==> src/rtl/instruction_ctrl.sv <==
// Instruction controller: synchronises the SPI instruction/mask bytes into iclk
// and executes one command per byte change (ARM, DISARM, SOFT_TRIG, READOUT, RESET_DIGITAL).
module instruction_ctrl #(
  parameter int unsigned SYNC_STAGES = 2,
  parameter int unsigned RST_CYCLES  = 16,
  parameter int unsigned ACK_TIMEOUT = 255
) (
  input  logic       iclk,
  input  logic       rstn,
  input  logic [7:0] instruction,
  input  logic [7:0] trigger_channel_mask,
  input  logic       readout_ack,
  output logic [7:0] trig_en,
  output logic       soft_trig,
  output logic       readout_req,
  output logic       dig_rstn_out,
  output logic       busy,
  output logic       cmd_err
);

  localparam int unsigned CNT_MAX = (RST_CYCLES > ACK_TIMEOUT) ? RST_CYCLES : ACK_TIMEOUT;
  localparam int unsigned CW      = $clog2(CNT_MAX + 1);

  typedef enum logic [2:0] {
    IDLE,
    DECODE,
    PULSE,
    WAIT_ACK,
    RST_HOLD
  } state_t;

  typedef enum logic [3:0] {
    OP_NOP       = 4'h0,
    OP_ARM       = 4'h1,
    OP_DISARM    = 4'h2,
    OP_SOFT_TRIG = 4'h3,
    OP_READOUT   = 4'h4,
    OP_RST_DIG   = 4'h5
  } opcode_t;

  logic [SYNC_STAGES-1:0][7:0] instr_sync;
  logic [SYNC_STAGES-1:0][7:0] mask_sync;
  logic [7:0]                  instr_s;
  logic [7:0]                  mask_s;
  logic [7:0]                  instr_q;

  state_t        state, state_d;
  logic [7:0]    last_cmd, last_cmd_d;
  logic [7:0]    trig_en_d;
  logic          armed, armed_d;
  logic          soft_trig_d;
  logic          readout_req_d;
  logic          dig_rstn_d;
  logic          cmd_err_d;
  logic [CW-1:0] cnt, cnt_d;

  assign instr_s = instr_sync[SYNC_STAGES-1];
  assign mask_s  = mask_sync[SYNC_STAGES-1];
  assign busy    = (state != IDLE);

  always_ff @(posedge iclk or negedge rstn) begin
    if (!rstn) begin
      instr_sync <= '0;
      mask_sync  <= '0;
      instr_q    <= '0;
    end else begin
      instr_sync[0] <= instruction;
      mask_sync[0]  <= trigger_channel_mask;
      for (int unsigned i = 1; i < SYNC_STAGES; i++) begin
        instr_sync[i] <= instr_sync[i-1];
        mask_sync[i]  <= mask_sync[i-1];
      end
      instr_q <= instr_s;
    end
  end

  always_ff @(posedge iclk or negedge rstn) begin
    if (!rstn) begin
      state        <= IDLE;
      last_cmd     <= '0;
      trig_en      <= '0;
      armed        <= 1'b0;
      soft_trig    <= 1'b0;
      readout_req  <= 1'b0;
      dig_rstn_out <= 1'b0;
      cmd_err      <= 1'b0;
      cnt          <= '0;
    end else begin
      state        <= state_d;
      last_cmd     <= last_cmd_d;
      trig_en      <= trig_en_d;
      armed        <= armed_d;
      soft_trig    <= soft_trig_d;
      readout_req  <= readout_req_d;
      dig_rstn_out <= dig_rstn_d;
      cmd_err      <= cmd_err_d;
      cnt          <= cnt_d;
    end
  end

  // last_cmd holds the accepted byte, so DECODE executes from it rather than the live input.
  always_comb begin
    state_d       = state;
    last_cmd_d    = last_cmd;
    trig_en_d     = trig_en;
    armed_d       = armed;
    soft_trig_d   = 1'b0;
    readout_req_d = readout_req;
    dig_rstn_d    = 1'b1;
    cmd_err_d     = cmd_err;
    cnt_d         = cnt;

    unique case (state)
      IDLE: begin
        if ((instr_s == instr_q) && (instr_s != last_cmd)) begin
          last_cmd_d = instr_s;
          state_d    = DECODE;
        end
      end

      DECODE: begin
        state_d = IDLE;
        case (last_cmd[3:0])
          OP_NOP: cmd_err_d = 1'b0;
          OP_ARM: begin
            trig_en_d = mask_s;
            armed_d   = 1'b1;
            cmd_err_d = 1'b0;
          end
          OP_DISARM: begin
            trig_en_d = '0;
            armed_d   = 1'b0;
            cmd_err_d = 1'b0;
          end
          OP_SOFT_TRIG: begin
            if (armed) begin
              soft_trig_d = 1'b1;
              cmd_err_d   = 1'b0;
              state_d     = PULSE;
            end else begin
              cmd_err_d = 1'b1;
            end
          end
          OP_READOUT: begin
            readout_req_d = 1'b1;
            cnt_d         = CW'(ACK_TIMEOUT);
            cmd_err_d     = 1'b0;
            state_d       = WAIT_ACK;
          end
          OP_RST_DIG: begin
            dig_rstn_d = 1'b0;
            cnt_d      = CW'(RST_CYCLES);
            trig_en_d  = '0;
            armed_d    = 1'b0;
            cmd_err_d  = 1'b0;
            state_d    = RST_HOLD;
          end
          default: cmd_err_d = 1'b1;
        endcase
      end

      PULSE: state_d = IDLE;

      // Ack is tested before expiry so a coincident ack counts as success.
      WAIT_ACK: begin
        if (readout_ack) begin
          readout_req_d = 1'b0;
          cnt_d         = '0;
          state_d       = IDLE;
        end else if (cnt <= CW'(1)) begin
          readout_req_d = 1'b0;
          cmd_err_d     = 1'b1;
          cnt_d         = '0;
          state_d       = IDLE;
        end else begin
          cnt_d = cnt - 1'b1;
        end
      end

      RST_HOLD: begin
        if (cnt <= CW'(1)) begin
          cnt_d   = '0;
          state_d = IDLE;
        end else begin
          dig_rstn_d = 1'b0;
          cnt_d      = cnt - 1'b1;
        end
      end

      default: state_d = IDLE;
    endcase
  end

endmodule
==> config.mk <==
export PLATFORM = ihp-sg13g2
export DESIGN_NAME = instruction_ctrl
export DESIGN_NICKNAME = d
export VERILOG_FILES = /design/src/rtl/instruction_ctrl.sv
export SDC_FILE = /design/constraint.sdc
export NUM_CORES = 1
export LEC_CHECK = 0
export BUFFER_PORTS_ARGS = -buffer_cell sg13g2_buf_4
export CAP_MARGIN = 20
export CORE_MARGIN = 18
export CORE_UTILIZATION = 30
export CTS_CLUSTER_DIAMETER = 150
export DETAILED_ROUTE_END_ITERATION = 10
export HOLD_SLACK_MARGIN = 0.06
export PLACE_DENSITY = 0.53
export SLEW_MARGIN = 5
export SYNTH_ARGS = -nofsm -noshare
export SYNTH_HDL_FRONTEND = slang
export SYNTH_SLANG_ARGS = --single-unit
==> constraint.sdc <==
create_clock -name iclk -period 1.7 [get_ports iclk]
set_input_delay 0.17 -clock iclk [delete_from_list [all_inputs] [get_ports iclk]]
set_output_delay 0.17 -clock iclk [all_outputs]
set_load 0.05 [all_outputs]
# After elaboration in Yosys (flattened, before gate mapping)
# Index checks and enable logic that the tools add are counted.
# word_totals
inputBits,19
register_bits,72
elab_cells,73
out_inout_bits,13
# op_classes
n_addsub,1
n_mux,27
order_cmp,1
reduce_logical,14
eq_ne,16
# op_table
operator,count
one-hot mux 8 bit (2 select lines),2
one-hot mux 8 bit (3 select lines),1
two-way mux 8 bit,2
one-hot mux 3 bit (4 select lines),1
two-way mux 1 bit,11
one-hot mux 1 bit (2 select lines),5
two-way mux 3 bit,3
one-hot mux 3 bit (3 select lines),1
"equality test 4 x 2 -> 1 bit, second input constant",2
"equality test 4 x 3 -> 1 bit, second input constant",2
equality test 8 bit,1
"<= comparator 8 x 1 -> 1 bit, second input constant",1
inequality test 8 bit,1
"subtractor 8 x 1 -> 8 bit, second input constant",1
"inequality test 2 bit, second input constant",3
AND reduction 2 bit,3
AND reduction 3 bit,2
nonzero test 3 bit,2
OR reduction 5 bit,1
"equality test 4 x 1 -> 1 bit, second input constant",1
zero test 4 bit,1
nonzero test 2 bit,2
"equality test 3 x 1 -> 1 bit, second input constant",1
"equality test 3 x 2 -> 1 bit, second input constant",1
other kinds (8),8

# Longest topological paths before layout
# Gate-level depths: netlist of the first run.
# depth
ltp_word,4
depth_mapped,6
ltp_nobuf,5

# Worst setup path before layout of the first run
# OpenSTA, ideal clock, no wires.
# synth_path
kind,reg-to-reg
from,reg state[1]
to,reg last_cmd[0]
n_path_buf,0
setup_slack_ps,410
arrival_time_ps,1168
setup_time_ps,122
synth_period_minus_slack_ps,1290
stages_incl_launch_ff,5
required_ps,1578
cell_sequence,dfrbpq_1 -> nor2_1 -> nand2_2 -> nor4_2 -> mux2_1
# synth_between
elab_chain_len,2
# synth_lines
item,line,source
from (decl),47,"state_t state, state_d;"
from (signal assigned),89,state <= state_d;
zero test 3 bit,113,unique case (state)
AND reduction 2 bit (no line),n/a,
to (signal assigned),90,last_cmd <= last_cmd_d;
to (decl),48,"logic [7:0] last_cmd, last_cmd_d;"
# Every way passes these cells.
# A chain may end at the register's enable or synchronous reset.

# Final worst setup path of the first run
# layout_path
from,reg last_cmd[2]
to,reg state[0]
# layout_between
elab_chain_len,3
elab_cells_between_ends,8
classes_between,eq/ne (5); mux (2); reduce/logical (1)
# layout_lines
item,line,source
equality test 4 x 3 -> 1 bit (tied with other cells),123,case (last_cmd[3:0])
one-hot mux 3 bit (3 select lines) / logical AND 1 bit (equally long branches),"123, 115",
one-hot mux 3 bit (4 select lines) / inequality test 2 bit (equally long branches),n/a,
# Parallel ways exist; a longest one is shown, timed or not.

==> impl_metrics.toml, run 1 <==
[clock_tree]
cts_resized = 0
clk_path_buf_depth = 2
postCtsSetupRepairBufs = 0
cts_inserted_buffers = 17
cts_tree = "built"
root_buffer = "buf_4"
clock-sinks = 72
htreeDepth = 4
insertion_delay_ns = 0.33
path_clk_slew_ns = 0.03

[critical_path]
r2r_cells = 5
reg2reg_setup_slack_ns = 0.34
cp-endpoint = "state[0]"
worstSetupStartpoint = "last_cmd[2]"
cp.required_ns = 1.92
worst_setup_path_end_kind = "flip-flop"
arrival_ns = 1.57
crit_fanout = 6
cp-start-kind = "flip-flop"
rr_endpoint = "state[0]"
r2r_start = "last_cmd[2]"
path_class = "reg2reg"

[pwr]
p_leak_uw = 0.653
power_density_nw_per_um2 = 609
peakVddDrop_mv = 4.80

[route]
viasPerCell = 5.74
drt_drc_violations_left = 0
drt_first_pass_iters = 4
wl_metal2_mm = 3.84
route.metal3.wl_mm = 3.11
ant_nets = 0
dr_wl_metal4_um = 2
drtIter0Drc = 69
wl_per_cell_um = 23.8
vias = 1683
drt_wl_total_mm = 6.96

[floorplan]
die_h_um = 164
dieArea_um2 = 26900
initial_core_util = 0.309
io_pins = 32
die_x_um = 164
tapCellCount = 0
core.rowCount = 33
coreArea_um2 = 15900

[layout]
layout_common_cells = "dfrbpq_1, buf_4, inv_1, buf_1, dlygate4sd3_1"
nets = 306
final_common_cell = "dfrbpq_1"
final_layout_size_suffix_gt1_frac = 0.184
seqCellArea_um2 = 3530
multi_input_area_um2 = 1260
syn2layout_area_growth_pct = 25.8
fill_cells = 964
diodes = 0

[yosys]
syn_area_per_cell_um2 = 24.2
synth_top_area_cell = "dfrbpq_1"
syn_nets = 222
syn-cell-area_um2 = 4920
ys_types = 28
synth_area_leaders = "dfrbpq_1, xnor2_1, mux2_1, a22oi_1, a21oi_1"
postSynthCellCount = 203
ys_seq_elements = 72
yosys_warnings = 1
ys_seq_area_frac = 0.718
netlist.area_leader.share = 0.718

[outcome]
failed_checks = "max-fanout violations"
outcome = "complete, but fails checks"

[timing]
finalClockSkew_ns = 0.00350
setup-violations-final = 0
worst_hold_slack_ns = 0.124
drv_fanout = 1
grt_setup_unrepaired = "no"
fin_tns_setup_ns = 0
period_minus_slack_ns = 1.36
min_period_over_period = 0.798
worstMarginPinSlew_ns = 0.570
timing.fmax_mhz = 737
hold_viol = 0
drv_slew = 0
slew_headroom = 0.773

[worst_hold_path]
hp-class = "in2reg"

[grt]
grt_usage = 0.0403
first_global_vias = 1885
grt_pass1_wl_mm = 11.8
antenna_found_initial = 0
grt-ovfl-total = 0
grt_max_degree = 17

[job]
maxCapViolations = 0

[placement]
place_congestion = 0.478
port_buffers = 31
dp_hpwl_mm = 4.98
## layout make-up
cell class              instances  share of cell area
flip-flops and latches         72               0.571
multi-input cells             112               0.203
repair buffers                 69               0.142
clock buffers                  17              0.0634
inverters                      15              0.0132
clock inverters                 8             0.00704
## flip-flops by register name, summed over array words and instances (netlist names), 3 cells and up
name,cells
mask_sync,8
instr_sync,8
cnt,8
mask_s,8
trig_en,8
state,3
last_cmd,8
instr_q,8
instr_s,8
## synth_stat cells (all sizes together)
cell type	n
mux2	8
nand3	6
inv	15
nor3	7
nor2	8
a221oi	1
buf	4
a21o	3
nor2b	4
xnor2	16
or2	3
nand2b	3
or4	1
nor4	6
o21ai	10
or3	2
nand4	4
nand2	7
and2	2
a22oi	11
dfrbpq	72
a21oi	10
## routing by layer
layer,track usage,vias to the layer above,part of all wire
Metal1,-,939,-
Metal2,0.0987,742,0.55
Metal3,0.0660,2,0.45
Metal4,0,0,0.00029
Metal5,0,-,0
## what timing repair did
action | in CTS | in global routing
hold buffers | 17 | 0
setup endpoints to repair | 0 | 0
endpoints found under the hold margin | 18 | 0
## critical path, cell delays in order (launching register included)
cell,delay [ns]
dfrbpq_1,0.23
inv_1,0.08
nor4_1,0.37
nand3_1,0.33
o21ai_1,0.12
or2_2,0.11
## stage by stage
step                      setup WS (ns)  utilization  area (um^2)  power, uW  std cells
after global routing              0.213        0.388         6180       3900        293
after global placement            0.392        0.343         5470       2590        251
final                             0.344        0.388         6180       3760        293
after detailed placement          0.362        0.343         5470       2590        251
after CTS                         0.346        0.388         6180       3800        293
after floorplan                   0.410            -         4920       2510        203
## worst min-delay path by stage
stage | startpoint | end | slack, ns | cells after the start
after global placement | instr_sync[4] | instr_s[4] | 0.18 | 0
after CTS | readout_ack | readout_req | 0.12 | 4
final | readout_ack | readout_req | 0.12 | 4
after detailed placement | instr_sync[1] | instr_s[1] | 0.18 | 0
after global routing | readout_ack | readout_req | 0.12 | 4
after floorplan | instr_sync[0] | instr_s[0] | 0.18 | 0
## power by group
group          internal, uW  switching (uW)
combinational           102            82.3
clock                   722             450
sequential             2360            44.1
## cells by family (layout without fill, tap and decap cells)
logic type / count (synthesis) / in the layout / share of synthesized area
AOI/OAI and AO/OA: 35 / 35 / 0.0719
xor gates and xnor gates: 16 / 16 / 0.0473
buffers and inverters: 19 / 109 / 0.0266
DFF: 72 / 72 / 0.718
muxes: 8 / 8 / 0.0295
and+or+nand+nor: 53 / 53 / 0.107
(Power assumes the default switching activity.)
==> inputs of run 2 (changes only) <==
Settings changed: PLACE_DENSITY 0.53 to 0.55.
Clock period 1.7 ns to 1.2 ns, I/O delays scaled along.
==> impl_metrics.toml, run 2 (synthesis results as in run 1) <==
[timing]
worst_hold_slack_ns = 0.0778
drv_fanout = 1
worstMarginPinSlew_ns = 0.270
period_minus_slack_ns = 1.11
hold_viol = 0
grt_setup_unrepaired = "no"
finalClockSkew_ns = 0.00423
slew_headroom = 0.892
fin_tns_setup_ns = 0
min_period_over_period = 0.928
timing.fmax_mhz = 898
setup-violations-final = 0
drv_slew = 0

[grt]
first_global_vias = 1905
grt_pass1_wl_mm = 12.1
antenna_found_initial = 0
grt-ovfl-total = 0
grt_usage = 0.0414
grt_max_degree = 17

[layout]
layout_common_cells = "dfrbpq_1, buf_4, buf_1, inv_1, dlygate4sd3_1"
final_common_cell = "dfrbpq_1"
diodes = 0
nets = 326
fin_util = 0.401
final_layout_size_suffix_gt1_frac = 0.233
fin_area_um2 = 6390
syn2layout_area_growth_pct = 30.0

[floorplan]
coreArea_um2 = 15900
io_pins = 32
die_x_um = 164
tapCellCount = 0
dieArea_um2 = 26900
die_h_um = 164
core.rowCount = 33
initial_core_util = 0.309

[placement]
place_area_um2 = 5610
dp_hpwl_mm = 5.13
port_buffers = 31
place_congestion = 0.484

[route]
drtIter0Drc = 52
drt_first_pass_iters = 3
viasPerCell = 5.60
ant_nets = 0
vias = 1753
drt_drc_violations_left = 0
drt_wl_total_mm = 7.28
wl_per_cell_um = 23.3

[clock_tree]
clock-sinks = 72
clk_path_buf_depth = 2
cts_tree = "built"
htreeDepth = 4
path_clk_slew_ns = 0.03
root_buffer = "buf_4"
cts_inserted_buffers = 17
insertion_delay_ns = 0.33

[critical_path]
arrival_ns = 1.32
crit_slowest_cell = "or4_1"
reg2reg_setup_slack_ns = 0.09
crit_fanout = 5
cp.required_ns = 1.41
r2r_start = "cnt[4]"
cp_num_buf_inv = 1
cp-endpoint = "cmd_err"
worstSetupPathDepth = 6
critPathTopFamily = "simple AND/OR/NAND/NOR gates"
worstSetupStartpoint = "cnt[4]"
slowest_delay_ns = 0.22
worst_setup_path_end_kind = "flip-flop"
cp-start-kind = "flip-flop"
rr_endpoint = "cmd_err"
path_common_cell = "a21oi_1"
r2r_cells = 6
path_class = "reg2reg"
cp_cell_sequence = "or4_1 -> nor4_2 -> buf_2 -> a21o_1 -> a21oi_1 -> a21oi_1"

[outcome]
outcome = "complete, but fails checks"
failed_checks = "max-fanout violations"

[job]
maxCapViolations = 0

[worst_hold_path]
hp-class = "in2reg"

[pwr]
power_density_nw_per_um2 = 840
p_leak_uw = 0.642
peakVddDrop_mv = 8.54
## run 2: changes by cell type in the layout (fill, tap and decap cells not counted)
| cell | delta |
|---|---|
| buf_2 | +8 |
| nor2_1 | -1 |
| nor4_2 | +1 |
| buf_4 | +3 |
| nor4_1 | -1 |
| dfrbpq_2 | +6 |
| nor2_2 | +1 |
| buf_1 | +9 |
| dfrbpq_1 | -6 |
## run 2: per-layer routing
metal   global-route usage  up-vias  wire (um)
Metal1                   -      974          -
Metal2               0.106      775       4090
Metal3              0.0647        4       3160
Metal4                   0        0         28
Metal5                   0        -          0
## run 2: repair_timing
action	4_1_cts	5_1_grt
hold buffers	17	0
pin swaps	1	3
gates cloned	0	0
setup endpoints to repair	1	15
resized for setup	0	10
hold endpoints to repair	18	0
setup buffers	0	4
## run 2: power by group
group          switching, uW  total [uW]  internal [uW]
logic                    128         283            155
registers               58.1        3410           3350
clock network            649        1670           1020
total                    835        5370           4530
## run 2: through the flow
stage	setup WS, ns	power (uW)	cells
after detailed placement	0.00253	3690	267
after CTS	0.0131	5410	309
after global placement	0.0397	3680	267
after global routing	0.00131	5560	313
final	0.0859	5370	313
after floorplan	0.00335	3560	203
## run 2: layout make-up
class | count | area [um^2]
repair buffers | 89 | 1060
multi-input cells | 112 | 1270
flip-flops and latches | 72 | 3540
clock buffers | 17 | 392
inverters | 15 | 81.6
clock inverters | 8 | 43.5
fillers | 956 | 9540
## run 2: worst min path at each step
stage	start	to	slack [ns]	cells after the start
3_5_place_dp	instr_sync[1]	instr_s[1]	0.18	0
5_1_grt	readout_ack	readout_req	0.08	4
4_1_cts	readout_ack	readout_req	0.06	4
3_3_place_gp	mask_sync[7]	mask_s[7]	0.18	0
2_1_floorplan	instruction[0]	instr_sync[0]	0.15	0
6_report	readout_ack	readout_req	0.08	4
## run 2: worst min-delay path, cell delays in order
cell     delay, ns
buf_4         0.07
o21ai_1       0.06
a21oi_1       0.08
nor2_1        0.03
==> inputs of run 3 (changes only) <==
Settings changed: PLACE_DENSITY 0.55 to 0.6.
==> impl_metrics.toml, run 3 (synthesis results as in run 1) <==
[grt]
grt_pass1_wl_mm = 11.0
grt_max_degree = 17
grt_usage = 0.0376
first_global_vias = 1815
grt-ovfl-total = 0
antenna_found_initial = 0

[floorplan]
tapCellCount = 0
initial_core_util = 0.309
core.rowCount = 33
die_h_um = 164
die_x_um = 164
dieArea_um2 = 26900
io_pins = 32
coreArea_um2 = 15900

[timing]
min_period_over_period = 0.924
hold_viol = 0
worst_hold_slack_ns = 0.0873
finalWorstSetupSlack_ns = 0.0906
worstMarginPinSlew_ns = 0.258
period_minus_slack_ns = 1.11
drv_slew = 0
finalClockSkew_ns = 0.00369
drv_fanout = 1
slew_headroom = 0.897
timing.fmax_mhz = 901
grt_setup_unrepaired = "no"
setup-violations-final = 0

[pwr]
power_density_nw_per_um2 = 845
p_leak_uw = 0.643
total_power_uw = 5330
peakVddDrop_mv = 5.55

[critical_path]
rr_endpoint = "cmd_err"
reg2reg_setup_slack_ns = 0.09
cp_num_buf_inv = 1
crit_fanout = 4
path_common_cell = "a21oi_1"
cp-start-kind = "flip-flop"
slowest_delay_ns = 0.22
cp_cell_sequence = "or4_1 -> nor4_2 -> buf_1 -> a21o_1 -> a21oi_1 -> a21oi_1"
cp.required_ns = 1.40
path_class = "reg2reg"
crit_slowest_cell = "or4_1"
critPathTopFamily = "simple AND/OR/NAND/NOR gates"
arrival_ns = 1.30
worst_setup_path_end_kind = "flip-flop"
r2r_start = "cnt[4]"
r2r_cells = 6

[layout]
syn2layout_area_growth_pct = 28.5
nets = 317
final_common_cell = "dfrbpq_1"
instances_no_fill = 304
fin_area_um2 = 6320
final_layout_size_suffix_gt1_frac = 0.220
diodes = 0
layout_common_cells = "dfrbpq_1, buf_4, inv_1, buf_1"

[placement]
dp_hpwl_mm = 5.02
dpl.cell_count = 260
place_area_um2 = 5570
port_buffers = 31
post-place-ws_ns = -0.0217
place_congestion = 0.473

[clock_tree]
clk_path_buf_depth = 2
cts_tree = "built"
htreeDepth = 4
insertion_delay_ns = 0.32
root_buffer = "buf_4"
clock-sinks = 72
cts_inserted_buffers = 17
path_clk_slew_ns = 0.03

[route]
wl_per_cell_um = 22.6
drt_drc_violations_left = 0
ant_nets = 0
drt_wl_total_mm = 6.87
viasPerCell = 5.60
drtIter0Drc = 52
drt_first_pass_iters = 4
vias = 1702

[worst_hold_path]
hold_end = "readout_req"
hold_path.startpoint = "readout_ack"
min_path_cells = 4
hp-class = "in2reg"

[outcome]
outcome = "complete, but fails checks"
failed_checks = "max-fanout violations"

[job]
maxCapViolations = 0
[run 3: per-stage QoR]
stage / TNS, ns / util
floorplan: 0 / -
global placement: -0.0137 / 0.350
detailed placement: -0.0345 / 0.350
CTS: 0 / 0.395
global route: 0 / 0.397
finish: 0 / 0.397
[run 3: worst register-to-register path, delay by kind of cell, from the launching register on]
kind | cells | stage delay, ns
simple gates | 2 | 0.38
compound gates | 3 | 0.26
flops | 1 | 0.20
buf+inv | 1 | 0.15
[run 3: power breakdown]
| group | switching [uW] | internal (uW) |
|---|---|---|
| Combinational | 129 | 154 |
| Clock | 624 | 1020 |
| Sequential | 56.0 | 3350 |
[run 3: routing by layer]
layer   wire (um)  vias to the layer above  global-route usage
Metal2       3630                      730              0.0903
Metal5          0                        -                   0
Metal4         60                        0                   0
Metal3       3190                       10              0.0629
Metal1          -                      962                   -
[run 3: worst max-delay path by stage]
stage / depth (start not counted) / endpoint / startpoint
floorplan: 4 / last_cmd[0] / state[1]
global placement: 5 / cnt[0] / state[2]
detailed placement: 5 / cnt[0] / state[2]
CTS: 5 / last_cmd[2] / instr_s[3]
global route: 6 / cmd_err / cnt[4]
finish: 6 / cmd_err / cnt[4]
[run 3: final cells by class]
class | count | area [um^2]
clock buffers | 17 | 392
flip-flops and latches | 72 | 3530
fillers | 966 | 9610
multi-input cells | 112 | 1270
inverters | 15 | 81.6
clock inverters | 8 | 43.5
repair buffers | 80 | 1000
[run 3: what timing repair did]
| action | 4_1_cts | 5_1_grt |
|---|---|---|
| pin swaps | 0 | 3 |
| hold buffers | 17 | 0 |
| endpoints found under the hold margin | 20 | 0 |
| setup endpoints to repair | 7 | 8 |
| gates resized for setup | 2 | 2 |
| setup buffers | 0 | 2 |
